<file path="config.mk">
export PLATFORM = asap7
export DESIGN_NAME = shift_reg_frame
export DESIGN_NICKNAME = d
export VERILOG_FILES = /design/src/rtl/shift_reg_frame.sv
export SDC_FILE = /design/constraint.sdc
export NUM_CORES = 1
export LEC_CHECK = 0
export BUFFER_PORTS_ARGS = -buffer_cell BUFx2_ASAP7_75t_R
export CORE_MARGIN = 0.75
export CORE_UTILIZATION = 30
export CORNER = TC
export CTS_BUF_LIST = BUFx8_ASAP7_75t_R
export CTS_CLUSTER_SIZE = 12
export DETAILED_ROUTE_END_ITERATION = 8
export HOLD_SLACK_MARGIN = 5.0
export RECOVER_POWER = 50
export SYNTH_ARGS = -nofsm -noshare
export SYNTH_HDL_FRONTEND = slang
export SYNTH_SLANG_ARGS = --single-unit
export TNS_END_PERCENT = 30
</file>
<file path="constraint.sdc">
# times in ps, capacitances in fF
create_clock -name clk -period 160 [get_ports clk]
set_input_delay 16 -clock clk [delete_from_list [all_inputs] [get_ports clk]]
set_output_delay 16 -clock clk [all_outputs]
set_load 5 [all_outputs]
</file>
<file path="src/rtl/shift_reg_frame.sv">
// Universal shift register: deserialises serial bits into framed words, serialises loaded words.
// One-cycle latency on all registered outputs; no backpressure, the mode input is acted on every cycle.
module shift_reg_frame #(
   parameter int WIDTH     = 4,
   parameter bit MSB_FIRST = 1'b1
) (
   input  logic                       clk,
   input  logic                       rst,
   input  logic [1:0]                 mode,
   input  logic                       data_in,
   input  logic [WIDTH-1:0]           par_in,
   output logic [WIDTH-1:0]           data_out,
   output logic [WIDTH-1:0]           word_out,
   output logic                       word_valid,
   output logic                       serial_out,
   output logic                       tx_done,
   output logic [$clog2(WIDTH)-1:0]   bit_cnt
);

   localparam int CW = $clog2(WIDTH);
   localparam int TW = $clog2(WIDTH + 1);

   localparam logic [1:0] MODE_HOLD      = 2'b00;
   localparam logic [1:0] MODE_SHIFT_IN  = 2'b01;
   localparam logic [1:0] MODE_LOAD      = 2'b10;
   localparam logic [1:0] MODE_SHIFT_OUT = 2'b11;

   logic [TW-1:0]    tx_cnt;
   logic             fill;
   logic [WIDTH-1:0] shifted;

   // Shift-in and shift-out move the same direction; only the fill bit differs.
   always_comb begin
      fill    = (mode == MODE_SHIFT_IN) ? data_in : 1'b0;
      shifted = MSB_FIRST ? {data_out[WIDTH-2:0], fill} : {fill, data_out[WIDTH-1:1]};
   end

   assign serial_out = MSB_FIRST ? data_out[WIDTH-1] : data_out[0];

   always_ff @(posedge clk) begin
      if (rst) begin
         data_out   <= '0;
         word_out   <= '0;
         word_valid <= 1'b0;
         tx_done    <= 1'b0;
         bit_cnt    <= '0;
         tx_cnt     <= '0;
      end else begin
         word_valid <= 1'b0;
         tx_done    <= 1'b0;
         case (mode)
            MODE_SHIFT_IN: begin
               data_out <= shifted;
               if (bit_cnt == CW'(WIDTH - 1)) begin
                  word_out   <= shifted;
                  word_valid <= 1'b1;
                  bit_cnt    <= '0;
               end else begin
                  bit_cnt <= bit_cnt + CW'(1);
               end
            end
            MODE_LOAD: begin
               data_out <= par_in;
               bit_cnt  <= '0;
               tx_cnt   <= TW'(WIDTH);
            end
            MODE_SHIFT_OUT: begin
               data_out <= shifted;
               bit_cnt  <= '0;
               // Once the loaded word is drained, keep shifting zeros silently.
               if (tx_cnt != '0) begin
                  tx_cnt <= tx_cnt - TW'(1);
                  if (tx_cnt == TW'(1)) tx_done <= 1'b1;
               end
            end
            default: ;  // MODE_HOLD: pause the frame in place
         endcase
      end
   end

endmodule

</file>
==> flow_metrics.py <==
metrics = {
    "clock_tree": {
        "clk_pin_slew_ps": 13,
        "cts_inserted_buffers": 3,
        "cts_buffer_depth": 2,
        "insertion_delay_ps": 43,
        "root_buffer": "BUFx8",
        "cts_tree": "built",
        "htreeDepth": 1,
        "cts_sinks": 15,
    },
    "outcome": {
        "status": "complete, but fails checks",
        "violations": "negative setup slack",
    },
    "finish": {
        "nets": 123,
        "diodes": 0,
        "drive_gt1_share_pct": 47.8,
        "fin_area_um2": 14.9,
        "fin_cells": 155,
        "syn_to_final_growth_pct": 41.3,
        "fill_cells": 183,
    },
    "placement": {
        "port_buffers": 21,
        "gp_congestion": 0.514,
        "dp_hpwl_um": 150,
        "place_inst": 146,
        "place_ws_ps": -7.95,
        "post_dp_cell_area_um2": 13.5,
    },
    "detailed_routing": {
        "drcViolationCount": 0,
        "drt_iter0_drc": 5,
        "wl_per_cell_um": 1.30,
        "drt_first_pass_iters": 2,
        "dr_total_vias": 822,
        "routed_wl_um": 202,
        "via_per_inst": 5.30,
        "ant_nets": 0,
    },
    "yosys": {
        "synth_cell_types": 25,
        "synth_area_um2": 10.5,
        "synth-adder-area-share_pct": 0,
        "yosys.area_share.simple_pct": 23.4,
        "avgSynthCellArea_um2": 0.128,
        "yosysSeqAreaShare_pct": 41.6,
        "ys.flop_type": "DFFHQNx1",
        "syn_nets": 91,
        "synthCells": 82,
        "synthArstFlopShare_pct": 0,
        "synth_compound_area_share_pct": 20.6,
        "yosys_warnings": 1,
        "synth_xor_xnor_area_share_pct": 1.52,
        "ys_seq_elements": 15,
        "synth_comb_area_leader": "simple AND/OR/NAND/NOR gates",
    },
    "grt": {
        "grt_pass1_wl_um": 340,
        "grt_max_degree": 18,
        "grt_pass1_vias": 791,
        "grt_util_all_layers_pct": 4.62,
        "overflow": 0,
    },
    "timing": {
        "relSlewSlack_pct": 77.1,
        "worst_pin_slew_ps": 73.3,
        "fmax_mhz": 5820,
        "post-route-period-util_pct": 107,
        "final.setup.tns_ps": -36.8,
        "slew_viol_final": 0,
        "hold_viol_final": 0,
        "rsz0062_at_grt": "true",
        "setup_viol": 6,
        "fin_skew_ps": 1.45,
        "finalWorstSetupSlack_ps": -11.8,
        "fin_crit_ps": 172,
    },
    "worst_setup_path": {
        "cp_max_fo": 3,
        "crit_type": "reg2reg",
        "cp_slowest_cell": "DFFHQNx1",
        "required_ps": 200,
        "start_kind": "register",
        "arrival_ps": 212,
        "cp_cell_sequence": "BUFx3 -> OR5x1 -> OA211x2",
        "reg2reg_depth": 3,
        "cpPeakStageDelay_ps": 58,
        "ff2ff_setup_slack_ps": -12,
        "cp-end-kind": "register",
    },
    "power": {
        "seq_power_share_pct": 44.8,
        "leakage_nw": 13.8,
        "powerDensity_nw_per_um2": 17800,
        "switching_power_uw": 63.9,
        "pwr-share-clk_pct": 38.4,
        "total_power_uw": 265,
        "intPower_uw": 201,
        "power_frac_comb_pct": 16.8,
        "swShare_pct": 24.1,
        "ir_drop_mv": 9.55,
    },
    "floorplan": {
        "start_util_pct": 31.5,
        "dieWidth_um": 7.42,
        "dieArea_um2": 55.1,
        "coreArea_um2": 33.4,
        "rows": 21,
        "die_h_um": 7.42,
        "io_pins": 22,
    },
    "job": {
        "max_cap_violations": 0,
    },
    "worst_hold_path": {
        "min_path_type": "in2reg",
        "hold-path-cell-count": 3,
    },
}
==> area by class of cell <==
type | count | area [um2] | area share (%)
inverters | 17 | 0.846 | 5.69
well taps | 42 | 1.22 | 8.24
flip-flops and latches | 15 | 4.37 | 29.4
multi-input cells | 45 | 4.97 | 33.4
repair buffers | 32 | 2.89 | 19.4
clock inverters | 1 | 0.0437 | 0.294
clock buffers | 3 | 0.525 | 3.53
==> what timing repair did <==
item,CTS,global route
endpoints found under the hold margin,2,0
resized for setup,7,9
setup buffers,3,1
endpoints found under the setup margin,8,14
hold buffers,1,0
pin swaps,0,2
==> cells by family (layout without fill, tap and decap cells) <==
family	Yosys count	count (layout)
and+or+nand+nor	26	26
DFF	15	15
buffers and inverters	22	53
xor gates and xnor gates	1	1
AOI/OAI and AO/OA	18	18
==> path summary, 6_finish.rpt <==
kind / from / to
min: rst / data_out[2]
max reg2reg: bit_cnt[1] / word_out[1]
min reg2reg: data_out[0] / data_out[1]
max: bit_cnt[1] / word_out[1]
==> critical path: cells and delay by family (launching register included) <==
family | cells | cell delay [ps]
buf+inv | 1 | 28
compound gates | 1 | 37
simple gates | 1 | 45
flops | 1 | 58
==> sequential cells by signal, summed over array words and instances, names as in the netlist <==
signal      flops
data_out        4
word_out        4
tx_cnt          3
bit_cnt         2
tx_done         1
word_valid      1
==> stage by stage <==
stage	hold slack, ps	utilization, %
2_1_floorplan	35.8	-
3_3_place_gp	42.6	40.4
3_5_place_dp	42.6	40.4
4_1_cts	11.7	43.6
5_1_grt	12.6	44.6
6_report	10.6	44.6
==> metal layers <==
metal  routed length [um]  GRT usage (%)
M4                     16           2.06
M3                     92           8.32
M2                     83           10.1
M6                      0              0
M7                      0              0
M5                      9           2.39
==> layout by cell type (no fill, tap or decap), drive strengths merged <==
cell    netlist  layout
OR3           1       1
OR4           1       1
BUF           5      35
AND5          2       2
AND2          3       3
OAI22         1       1
OAI21         1       1
AO21          4       4
AND4          2       2
NOR2          6       6
DFFHQN       15      15
OA211         7       7
OR5           3       3
NAND2         5       5
AOI211        3       3
XNOR2         1       1
OA21          1       1
INV          17      18
AND3          3       3
AO32          1       1
==> cell usage after synthesis (2+ instances only) <==
cell type / number / area share, %
AO21x1: 4 / 3.3
AND2x2: 3 / 2.5
INVx2: 4 / 2.2
NAND2x1: 5 / 4.2
AND4x1: 2 / 1.9
AOI211x1: 3 / 5.0
NOR2x1: 6 / 5.0
INVx3: 2 / 1.4
DFFHQNx1: 15 / 42
INVx1: 11 / 4.6
AND3x1: 3 / 2.5
OR5x1: 3 / 3.3
AND5x1: 2 / 2.2
BUFx2: 2 / 1.4
OA211x2: 7 / 7.8
==> power by group through the flow <==
stage	sequential, mW	clock [mW]	combinational (mW)
3_5_place_dp	0.123	0	0.0389
3_3_place_gp	0.123	0	0.0388
2_1_floorplan	0.122	0	0.0279
6_report	0.119	0.102	0.0446
5_1_grt	0.119	0.106	0.0466
4_1_cts	0.119	0.102	0.0424
Power figures use the tool's default switching activity.
